`src/rtl/branch_tag_tracker.sv`:
```
// rtl/branch_tag_tracker.sv - multi-branch tag allocator with kill/resolve pulses and slot masks
module branch_tag_tracker #(
  parameter int MAX_BRANCHES = 4,
  parameter int TAG_W        = $clog2(MAX_BRANCHES)
) (
  input  logic                    clock,
  input  logic                    reset,
  input  logic                    branch_detected,
  output logic                    alloc_ok,
  output logic [TAG_W-1:0]        alloc_tag,
  input  logic                    valid_in,
  input  logic [TAG_W-1:0]        resolve_tag,
  input  logic                    take_branch,
  output logic                    busy,
  output logic [MAX_BRANCHES-1:0] active_mask,
  output logic                    kill,
  output logic                    resolve,
  output logic [MAX_BRANCHES-1:0] kill_mask,
  output logic [MAX_BRANCHES-1:0] resolve_mask
);

  // dep[i] holds the set of branches that were older than slot i when it was allocated
  logic [MAX_BRANCHES-1:0] dep [MAX_BRANCHES];

  logic                    res_hit;
  logic                    squash_now;
  logic [MAX_BRANCHES-1:0] tag_onehot;
  logic [MAX_BRANCHES-1:0] squash_set;
  logic [MAX_BRANCHES-1:0] freed;
  logic [MAX_BRANCHES-1:0] alloc_onehot;

  assign busy       = &active_mask;
  assign res_hit    = valid_in & active_mask[resolve_tag];
  assign squash_now = res_hit & take_branch;
  assign alloc_ok   = branch_detected & ~busy & ~squash_now;
  assign tag_onehot = MAX_BRANCHES'(1) << resolve_tag;

  // Lowest-index free slot; scanning downward leaves the smallest index as the winner
  always_comb begin
    alloc_tag = '0;
    for (int i = MAX_BRANCHES - 1; i >= 0; i--) begin
      if (!active_mask[i]) alloc_tag = TAG_W'(i);
    end
  end

  // Mispredict squash set: the resolved branch plus every live branch that depends on it
  always_comb begin
    squash_set = tag_onehot;
    for (int j = 0; j < MAX_BRANCHES; j++) begin
      if (active_mask[j] && dep[j][resolve_tag]) squash_set[j] = 1'b1;
    end
  end

  // Slots released this cycle, and the slot being granted (never granted during a squash)
  always_comb begin
    freed = '0;
    if (res_hit) freed = take_branch ? squash_set : tag_onehot;
    alloc_onehot = alloc_ok ? (MAX_BRANCHES'(1) << alloc_tag) : '0;
  end

  // Slot state, dependency vectors and the registered one-cycle result pulses
  always_ff @(posedge clock or posedge reset) begin
    if (reset) begin
      active_mask  <= '0;
      kill         <= 1'b0;
      resolve      <= 1'b0;
      kill_mask    <= '0;
      resolve_mask <= '0;
      for (int i = 0; i < MAX_BRANCHES; i++) dep[i] <= '0;
    end else begin
      active_mask  <= (active_mask & ~freed) | alloc_onehot;
      kill         <= squash_now;
      resolve      <= res_hit & ~take_branch;
      kill_mask    <= squash_now ? squash_set : '0;
      resolve_mask <= (res_hit && !take_branch) ? tag_onehot : '0;
      for (int i = 0; i < MAX_BRANCHES; i++) begin
        if (alloc_onehot[i])
          // A slot freed this same cycle is no longer older than the new branch
          dep[i] <= active_mask & ~freed;
        else if (freed[i])
          dep[i] <= '0;
        else
          dep[i] <= dep[i] & ~freed;
      end
    end
  end

endmodule

```
`config.mk`:
```
export PLATFORM = ihp-sg13g2
export DESIGN_NAME = branch_tag_tracker
export DESIGN_NICKNAME = d
export VERILOG_FILES = /design/src/rtl/branch_tag_tracker.sv
export SDC_FILE = /design/constraint.sdc
export NUM_CORES = 1
export LEC_CHECK = 0
export ABC_CLOCK_PERIOD_IN_PS = 1300
export BUFFER_PORTS_ARGS = -buffer_cell sg13g2_buf_2
export CORE_ASPECT_RATIO = 0.75
export CORE_MARGIN = 35
export CORE_UTILIZATION = 42
export DETAILED_ROUTE_END_ITERATION = 10
export GPL_TIMING_DRIVEN = 0
export HOLD_SLACK_MARGIN = 0.03
export PLACE_DENSITY = 0.76
export SKIP_LAST_GASP = 1
export SYNTH_ARGS = -nofsm -noshare
export SYNTH_HDL_FRONTEND = slang
export SYNTH_SLANG_ARGS = --single-unit
```
`constraint.sdc`:
```
create_clock -name clock -period 1.3 [get_ports clock]
set_input_delay 0.26 -clock clock [delete_from_list [all_inputs] [get_ports clock]]
set_output_delay 0.26 -clock clock [all_outputs]
set_load 0.01 [all_outputs]
```
==> impl_metrics.yaml, run 1 <==
final_layout:
  nets: 225
  area_growth_pct: 24.9
  stdcell_area_um2: 3070
  instances_no_fill: 218
  n_antenna_cell: 0
  post-route-util_pct: 57.7
  drive_gt1_share_pct: 25.2
clock_network:
  cts_buffer_depth: 2
  htreeDepth: 2
  clock-sinks: 26
  cts-buffers-inserted: 5
  root_buffer: "buf_4"
  clkTransAtPathRegs_ns: 0.05
  cts_tree: "done"
  clkLatencyLatePin_ns: 0.20
global_route:
  overflow: 0
  grt_first_pass_wirelength_um: 8840
  grt_pass1_vias: 1365
  antenna_found_initial: 0
  track_usage_pct: 3.75
  grt_max_degree: 9
worst_hold_path:
  hp-class: "in2reg"
sta:
  fin_skew_ns: 0.00403
  max_freq_mhz: 731
  worst_pin_slew_ns: 0.242
  setup_ws_ns: -0.0672
  setup_violations: 6
  hold_viol: 0
  fin_crit_ns: 1.37
  maxSlewHeadroom_pct: 90.4
  fanout_violations: 0
  holdWs_ns: 0.281
  drv_slew: 0
  post-route-period-util_pct: 105
  grt_setup_unrepaired: "true"
drt:
  wl_metal4_um: 276
  drt_iter0_markers: 65
  dr_wl_metal3_um: 3040
  vias_per_cell: 6.19
  drtAntennaViolNets: 0
  vias: 1350
  drc: 0
  wl_metal2_um: 2720
  wire_per_inst_um: 27.6
  dr.pass1.iters: 4
  routed_wl_um: 6030
place:
  portBuffers: 24
  placed_cell_area_um2: 2760
  gp_congestion: 0.522
  dp_hpwl_um: 4390
  placedCellCount: 191
yosys:
  synth-xor-area-share_pct: 0
  synth_top_cell_area_share_pct: 51.9
  synth_simple_gate_area_share_pct: 24.5
  synth_compound_area_share_pct: 15.0
  synth.area.mux_share_pct: 2.29
  synth-seq-area-share_pct: 51.9
  synth_largest_area_cell: "dfrbpq_1"
  ys.flop_type: "dfrbpq_1"
  synth_warnings: 1
  postSynthAreaPerCell_um2: 15.8
  synthDistinctLibCells: 26
  synth_area_leaders: "dfrbpq_1 (52%), a21oi_1 (7.4%), nor2_1 (6.5%), nand2_1 (4.4%), nand3_1 (3.3%)"
  synth_common_cells: "dfrbpq_1 (26), nor2_1 (22), a21oi_1 (20)"
  syn_area_um2: 2450
  synth_cells: 155
  syn_nets: 162
  yosysMostFrequentCell: "dfrbpq_1"
  synth_comb_area_leader: "simple AND/OR/NAND/NOR gates"
  ys_seq_elements: 26
floorplan:
  start_util_pct: 46.2
  fp.dieW_um: 158
  row_count: 16
  taps: 0
  dieArea_um2: 21600
  coreArea_um2: 5310
  pin_count: 25
  die_h_um: 136
power_and_ir_drop:
  peakVddDrop_mv: 5.51
  p_leak_uw: 0.158
  powerDensity_nw_per_um2: 919
  finalPower_uw: 2820
flow_run:
  cap_violations: 0
worst_setup_path:
  reg2reg_to: "dep[7]"
  critical_path.endpoint: "alloc_ok"
  reg2reg_from: "active_mask[0]"
  path_class: "in2out"
  arrival_ns: 1.11
  crit_start: "resolve_tag[1]"
  reg2reg_depth: 10
  endpoint_kind: "output port"
  required_ns: 1.04
  critPathMaxFanout: 8
  rrSetupSlack_ns: -0.02
  start_kind: "input port"
outcome:
  outcome: "complete, but fails checks"
  violations: "negative setup slack"
-- cells by family (layout without fill, tap and decap cells) --
kind of cell | count (synthesis) | after routing
AND/OR/NAND/NOR | 71 | 71
buffers and inverters | 18 | 81
flip-flops | 26 | 26
AO/OA/AOI/OAI | 37 | 37
multiplexers | 3 | 3
-- power by group --
| group | total, µW | switching [µW] | internal, µW |
|---|---|---|---|
| sequential | 1550 | 115 | 1440 |
| combinational | 940 | 522 | 417 |
| clock | 323 | 176 | 147 |
| total | 2820 | 813 | 2000 |
-- worst max-delay path, cell delays in order --
cell     delay, ns
buf_2         0.07
buf_8         0.08
buf_8         0.08
mux2_2        0.18
a22oi_1       0.09
buf_4         0.13
inv_4         0.03
nor3_2        0.09
buf_2         0.10
-- worst min-delay path by stage --
stage / endpoint / cells after the start / startpoint / slack, ns
after global routing: dep[15] / 3 / branch_detected / 0.27
after detailed placement: dep[8] / 2 / dep[8] / 0.30
final: dep[15] / 3 / branch_detected / 0.28
after global placement: dep[7] / 2 / dep[7] / 0.30
after floorplan: dep[15] / 2 / dep[15] / 0.27
after CTS: dep[15] / 3 / branch_detected / 0.28
-- sequential cells by signal, indices dropped and copies added, names as in the netlist --
name / count
resolve_mask: 4
active_mask: 4
kill: 1
dep: 12
kill_mask: 4
resolve: 1
-- through the flow --
step                setup TNS [ns]  setup slack (ns)
floorplan                        0            0.0951
global placement             -1.57            -0.154
detailed placement           -6.38            -0.498
CTS                         -0.639            -0.127
global route                -0.975            -0.111
finish                      -0.141           -0.0672
-- routing by layer --
layer   global-route usage, %  vias up  part of all wire [%]
Metal5                      0        -                     0
Metal3                   6.71       57                    50
Metal2                   8.48      618                    45
Metal1                      -      675                     -
Metal4                      0        0                   4.6
-- cells in the final DEF, fill, tap and decap left out --
cell,n
a21oi_1,17
dfrbpq_2,2
a21o_1,3
nand4_1,1
nand3_1,9
inv_4,1
nand2_2,3
nand3b_1,2
buf_8,3
a21oi_2,4
nand2b_1,6
and3_1,3
inv_1,8
dfrbpq_1,24
buf_4,6
mux2_2,1
o21ai_1,6
a22oi_1,6
or2_1,2
nor2b_1,4
inv_2,3
and4_2,1
mux2_1,2
buf_2,29
nor3_2,1
nor2_2,1
nor3_1,3
and2_1,2
nand2_1,12
nor2_1,21
a221oi_1,1
buf_1,31
-- final cells by class --
class | count | area, µm²
fill | 290 | 2250
inverter | 10 | 65.3
timing repair buffer | 57 | 497
clock inverter | 2 | 10.9
clock buffer | 5 | 72.6
multi-input combinational | 111 | 1070
sequential | 26 | 1280
buffer | 7 | 76.2
-- timing repair --
action                                  CTS  global route
hold buffers                              0             0
setup buffers                            21             5
resized for setup                        29             4
pin swaps                                10             4
cloned                                    0             0
endpoints found under the setup margin   18            19
Power figures use the tool's default switching activity.
==> run 2, diff against run 1 <==
--- a/config.mk
+++ b/config.mk
@@ -7,13 +7,13 @@
 export LEC_CHECK = 0
 export ABC_CLOCK_PERIOD_IN_PS = 1300
 export BUFFER_PORTS_ARGS = -buffer_cell sg13g2_buf_2
-export CORE_ASPECT_RATIO = 0.75
 export CORE_MARGIN = 35
-export CORE_UTILIZATION = 42
+export CORE_UTILIZATION = 49
+export CTS_CLUSTER_DIAMETER = 60
 export DETAILED_ROUTE_END_ITERATION = 10
 export GPL_TIMING_DRIVEN = 0
 export HOLD_SLACK_MARGIN = 0.03
-export PLACE_DENSITY = 0.76
+export PLACE_DENSITY = 0.85
 export SKIP_LAST_GASP = 1
 export SYNTH_ARGS = -nofsm -noshare
 export SYNTH_HDL_FRONTEND = slang
==> impl_metrics.yaml, run 2 (synthesis results as in run 1) <==
worst_setup_path:
  path_class: "in2reg"
  cp_top_family: "buffers and inverters"
  slowest_stage: "mux2_2"
  slowest_delay_ns: 0.15
  start_kind: "input port"
  arrival_ns: 1.41
  endpoint_kind: "register"
  required_ns: 1.38
  worstPathCellList: "buf_8 > buf_8 > buf_8 > mux2_2 > buf_1 > buf_1 > buf_1 > nand3_1 > buf_1 > a21oi_2 > nand3b_1 > a21oi_1"
  critPathMaxFanout: 8
  rrSetupSlack_ns: 0.01
  path_buf_inv: 7
  crit_top_cell: "buf_1"
drt:
  vias: 1463
  dr.pass1.iters: 4
  wire_per_inst_um: 27.9
  drc: 0
  routed_wl_um: 6270
  drtAntennaViolNets: 0
  vias_per_cell: 6.50
  drt_iter0_markers: 77
sta:
  drv_slew: 0
  maxSlewHeadroom_pct: 90.5
  fin_skew_ns: 0.00629
  hold_viol: 0
  post-route-period-util_pct: 102
  fanout_violations: 0
  grt_setup_unrepaired: "true"
  max_freq_mhz: 754
  setup_ws_ns: -0.0259
  fin_crit_ns: 1.33
  worst_pin_slew_ns: 0.238
  setup_violations: 8
floorplan:
  row_count: 17
  start_util_pct: 54.1
  fp.dieW_um: 141
  taps: 0
  coreArea_um2: 4530
  dieArea_um2: 19800
  die_h_um: 141
  pin_count: 25
final_layout:
  n_antenna_cell: 0
  largest_reg_flops: 12
  final_cell_mix: "buf_1 (36), buf_2 (31), dfrbpq_1 (24), nor2_1 (20), a21oi_1 (18)"
  nets: 232
  post-route-util_pct: 68.8
  drive_gt1_share_pct: 25.8
  fill_cells: 230
  regArea_um2: 1280
  top_register: "dep"
  multi_input_area_um2: 1070
  layout_commonest_cell: "buf_1"
  stdcell_area_um2: 3120
  area_growth_pct: 27.1
place:
  portBuffers: 24
  placed_cell_area_um2: 2750
  gp_congestion: 0.514
  dp_hpwl_um: 4220
power_and_ir_drop:
  peakVddDrop_mv: 6.61
  p_leak_uw: 0.107
  powerDensity_nw_per_um2: 909
global_route:
  track_usage_pct: 4.06
  antenna_found_initial: 0
  grt_max_degree: 9
  grt_pass1_vias: 1349
  grt_first_pass_wirelength_um: 9090
  overflow: 0
clock_network:
  clkLatencyLatePin_ns: 0.19
  htreeDepth: 2
  cts-buffers-inserted: 5
  root_buffer: "buf_4"
  clock-sinks: 26
  cts_buffer_depth: 2
  cts_tree: "done"
  clkTransAtPathRegs_ns: 0.05
outcome:
  outcome: "complete, but fails checks"
  violations: "negative setup slack"
worst_hold_path:
  hp-class: "in2reg"
flow_run:
  cap_violations: 0
run 2: routing by layer:
metal | routed length, µm | track usage, % | up-vias
Metal1 | - | - | 688
Metal5 | 10 | 0 | -
Metal2 | 2930 | 9.83 | 660
Metal3 | 2660 | 6.52 | 112
Metal4 | 663 | 0.224 | 3
run 2: worst register-to-register path, stage by stage (launching register included):
cell and delay (ns):
dfrbpq_1 0.24, mux2_2 0.15, buf_1 0.07, buf_1 0.07, buf_1 0.09, nand3_1 0.13, buf_1 0.12, a21oi_2 0.12
nand3b_1 0.12, a21oi_1 0.06
run 2: power by group:
part           switching (µW)  internal, µW  total (µW)
Combinational             550           427         977
Sequential                108          1440        1550
Clock                     166           147         313
Total                     824          2010        2840
run 2: final timing paths:
| kind | end | depth (start not counted) | start |
|---|---|---|---|
| max | dep[7] | 12 | resolve_tag[1] |
| min | dep[15] | 3 | branch_detected |
| max reg2reg | dep[7] | 9 | active_mask[1] |
| min reg2reg | dep[0] | 2 | dep[0] |
| max in group asynchronous | dep[13] | 4 | reset |
| min in group asynchronous | dep[7] | 3 | reset |
run 2: layout make-up:
type                       count  share of cell area (%)
clock buffer                   5                    2.33
multi-input combinational    111                    34.2
timing repair buffer          64                    17.7
sequential                    26                    40.9
inverter                      10                    2.09
clock inverter                 2                   0.349
buffer                         7                    2.44
run 2: timing repair:
action | CTS | global route
setup buffers | 34 | 9
cloned | 0 | 0
hold buffers | 0 | 0
resized for setup | 20 | 11
pin swaps | 7 | 9
endpoints found under the setup margin | 18 | 19
run 2: per-stage QoR:
stage,hold WS (ns),TNS [ns],setup slack (ns),instances,total power [µW]
2_1_floorplan,0.274,0,0.0951,155,2060
3_3_place_gp,0.294,-1.56,-0.147,179,2320
3_5_place_dp,0.297,-6.18,-0.469,190,2370
4_1_cts,0.284,-0.201,-0.114,220,2820
5_1_grt,0.287,-0.399,-0.0900,225,2990
6_report,0.298,-0.143,-0.0259,225,2840
==> run 3, diff against run 2 <==
--- a/config.mk
+++ b/config.mk
@@ -11,7 +11,6 @@
 export CORE_UTILIZATION = 49
 export CTS_CLUSTER_DIAMETER = 60
 export DETAILED_ROUTE_END_ITERATION = 10
-export GPL_TIMING_DRIVEN = 0
 export HOLD_SLACK_MARGIN = 0.03
 export PLACE_DENSITY = 0.85
 export SKIP_LAST_GASP = 1
==> impl_metrics.yaml, run 3 (synthesis results as in run 1) <==
worst_setup_path:
  reg2reg_depth: 8
  cp_top_family: "simple AND/OR/NAND/NOR gates"
  rrSetupSlack_ns: 0.10
  arrival_ns: 0.98
  slowest_stage: "dfrbpq_1"
  start_kind: "register"
  reg2reg_to: "dep[0]"
  path_buf_inv: 3
  critPathMaxFanout: 7
  path_class: "reg2out"
  worstPathCellList: "buf_2 > inv_4 > nor2_1 > and3_1 > nor3_2 > buf_2"
  crit_top_cell: "buf_2"
  reg2reg_from: "active_mask[2]"
  endpoint_kind: "output port"
  slowest_delay_ns: 0.19
  required_ns: 1.04
sta:
  holdWs_ns: 0.318
  hold_viol: 0
  worst_pin_slew_ns: 0.236
  fanout_violations: 0
  max_freq_mhz: 804
  fin_skew_ns: 0.00912
  post-route-period-util_pct: 95.6
  maxSlewHeadroom_pct: 90.6
  drv_slew: 0
  fin_crit_ns: 1.24
  setup_violations: 0
  grt_setup_unrepaired: "false"
drt:
  drt_iter0_markers: 69
  drtAntennaViolNets: 0
  routed_wl_um: 5600
  dr.pass1.iters: 4
  vias_per_cell: 6.33
  vias: 1329
  wire_per_inst_um: 26.7
  drc: 0
global_route:
  grt_first_pass_wirelength_um: 8180
  overflow: 0
  track_usage_pct: 3.65
  grt_pass1_vias: 1283
  antenna_found_initial: 0
  grt_max_degree: 9
final_layout:
  area_growth_pct: 19.4
  largest_reg_flops: 12
  final_cell_mix: "buf_2 (28), buf_1 (27), dfrbpq_1 (24), nor2_1 (22), a21oi_1 (20)"
  top_register: "dep"
  instances_no_fill: 210
  drive_gt1_share_pct: 19.5
  layout_commonest_cell: "buf_2"
  n_antenna_cell: 0
  nets: 217
worst_hold_path:
  hp-class: "in2reg"
  min-delay-start: "branch_detected"
  hold-path-endpoint: "dep[15]"
  holdPathStages: 3
power_and_ir_drop:
  peakVddDrop_mv: 7.60
  powerDensity_nw_per_um2: 931
  p_leak_uw: 0.116
place:
  portBuffers: 24
  placedCellCount: 199
  dp_hpwl_um: 4440
  gp_congestion: 0.515
clock_network:
  clkLatencyLatePin_ns: 0.20
  cts-buffers-inserted: 5
  cts_tree: "done"
  htreeDepth: 2
  cts_buffer_depth: 2
  cts-hold-fix-buffers: 0
  clock-sinks: 26
  root_buffer: "buf_4"
  clkTransAtPathRegs_ns: 0.05
flow_run:
  cap_violations: 0
outcome:
  outcome: "finished clean"
floorplan:
  fp.dieW_um: 141
  row_count: 17
  pin_count: 25
  coreArea_um2: 4530
  dieArea_um2: 19800
  taps: 0
  start_util_pct: 54.1
  die_h_um: 141
==> run 3: how the worst max path moves through the flow <==
stage	start	to	slack (ns)	cells after the start
5_1_grt	active_mask[0]	alloc_ok	0.001	6
4_1_cts	active_mask[2]	alloc_ok	-0.01	6
3_5_place_dp	resolve_tag[1]	dep[0]	-0.05	8
2_1_floorplan	resolve_tag[1]	dep[13]	0.1	7
3_3_place_gp	resolve_tag[1]	dep[0]	-0.0008	8
6_report	active_mask[0]	alloc_ok	0.06	6
==> run 3: worst min-delay path, cell delays in order <==
cell and delay (ns):
buf_2 0.09, nand4_1 0.07, a21oi_1 0.07
==> run 3: power by group <==
group / switching, µW / total [µW] / internal, µW
sequential: 108 / 1550 / 1440
clock: 167 / 314 / 147
combinational: 492 / 865 / 373
==> run 3: metal layers <==
metal | vias up | wire [µm] | share of wire, % | GRT usage [%]
Metal5 | - | 0 | 0 | 0
Metal4 | 0 | 496 | 8.9 | 0.314
Metal3 | 73 | 2470 | 44 | 5.89
Metal2 | 597 | 2640 | 47 | 8.69
Metal1 | 659 | - | - | -
==> run 3: layout make-up <==
class                           instances  area [µm²]
Timing Repair Buffer                   56         474
Fill cell                             236        1600
Sequential cell                        26        1280
Clock buffer                            5        72.6
Multi-Input combinational cell        111        1030
Inverter                               10        61.7
Clock inverter                          2        10.9
==> run 3: timing repair <==
item | CTS | global route
pin swaps | 1 | 1
setup buffers | 1 | 3
hold endpoints to repair | 0 | 0
resized for setup | 2 | 5
cloned | 0 | 0
setup endpoints to repair | 2 | 4
==> run 3: metrics by stage <==
| stage | util [%] | setup TNS (ns) | total power [µW] | worst slack [ns] | cell area (µm²) |
|---|---|---|---|---|---|
| after floorplan | - | 0 | 2060 | 0.0951 | 2450 |
| after global placement | 61.7 | -0.00164 | 2350 | -0.000833 | 2800 |
| after detailed placement | 61.7 | -0.249 | 2390 | -0.0550 | 2800 |
| after CTS | 63.8 | -0.0105 | 2710 | -0.0105 | 2890 |
| after global routing | 64.6 | 0 | 2860 | 0.00122 | 2930 |
| final | 64.6 | 0 | 2730 | 0.0566 | 2930 |
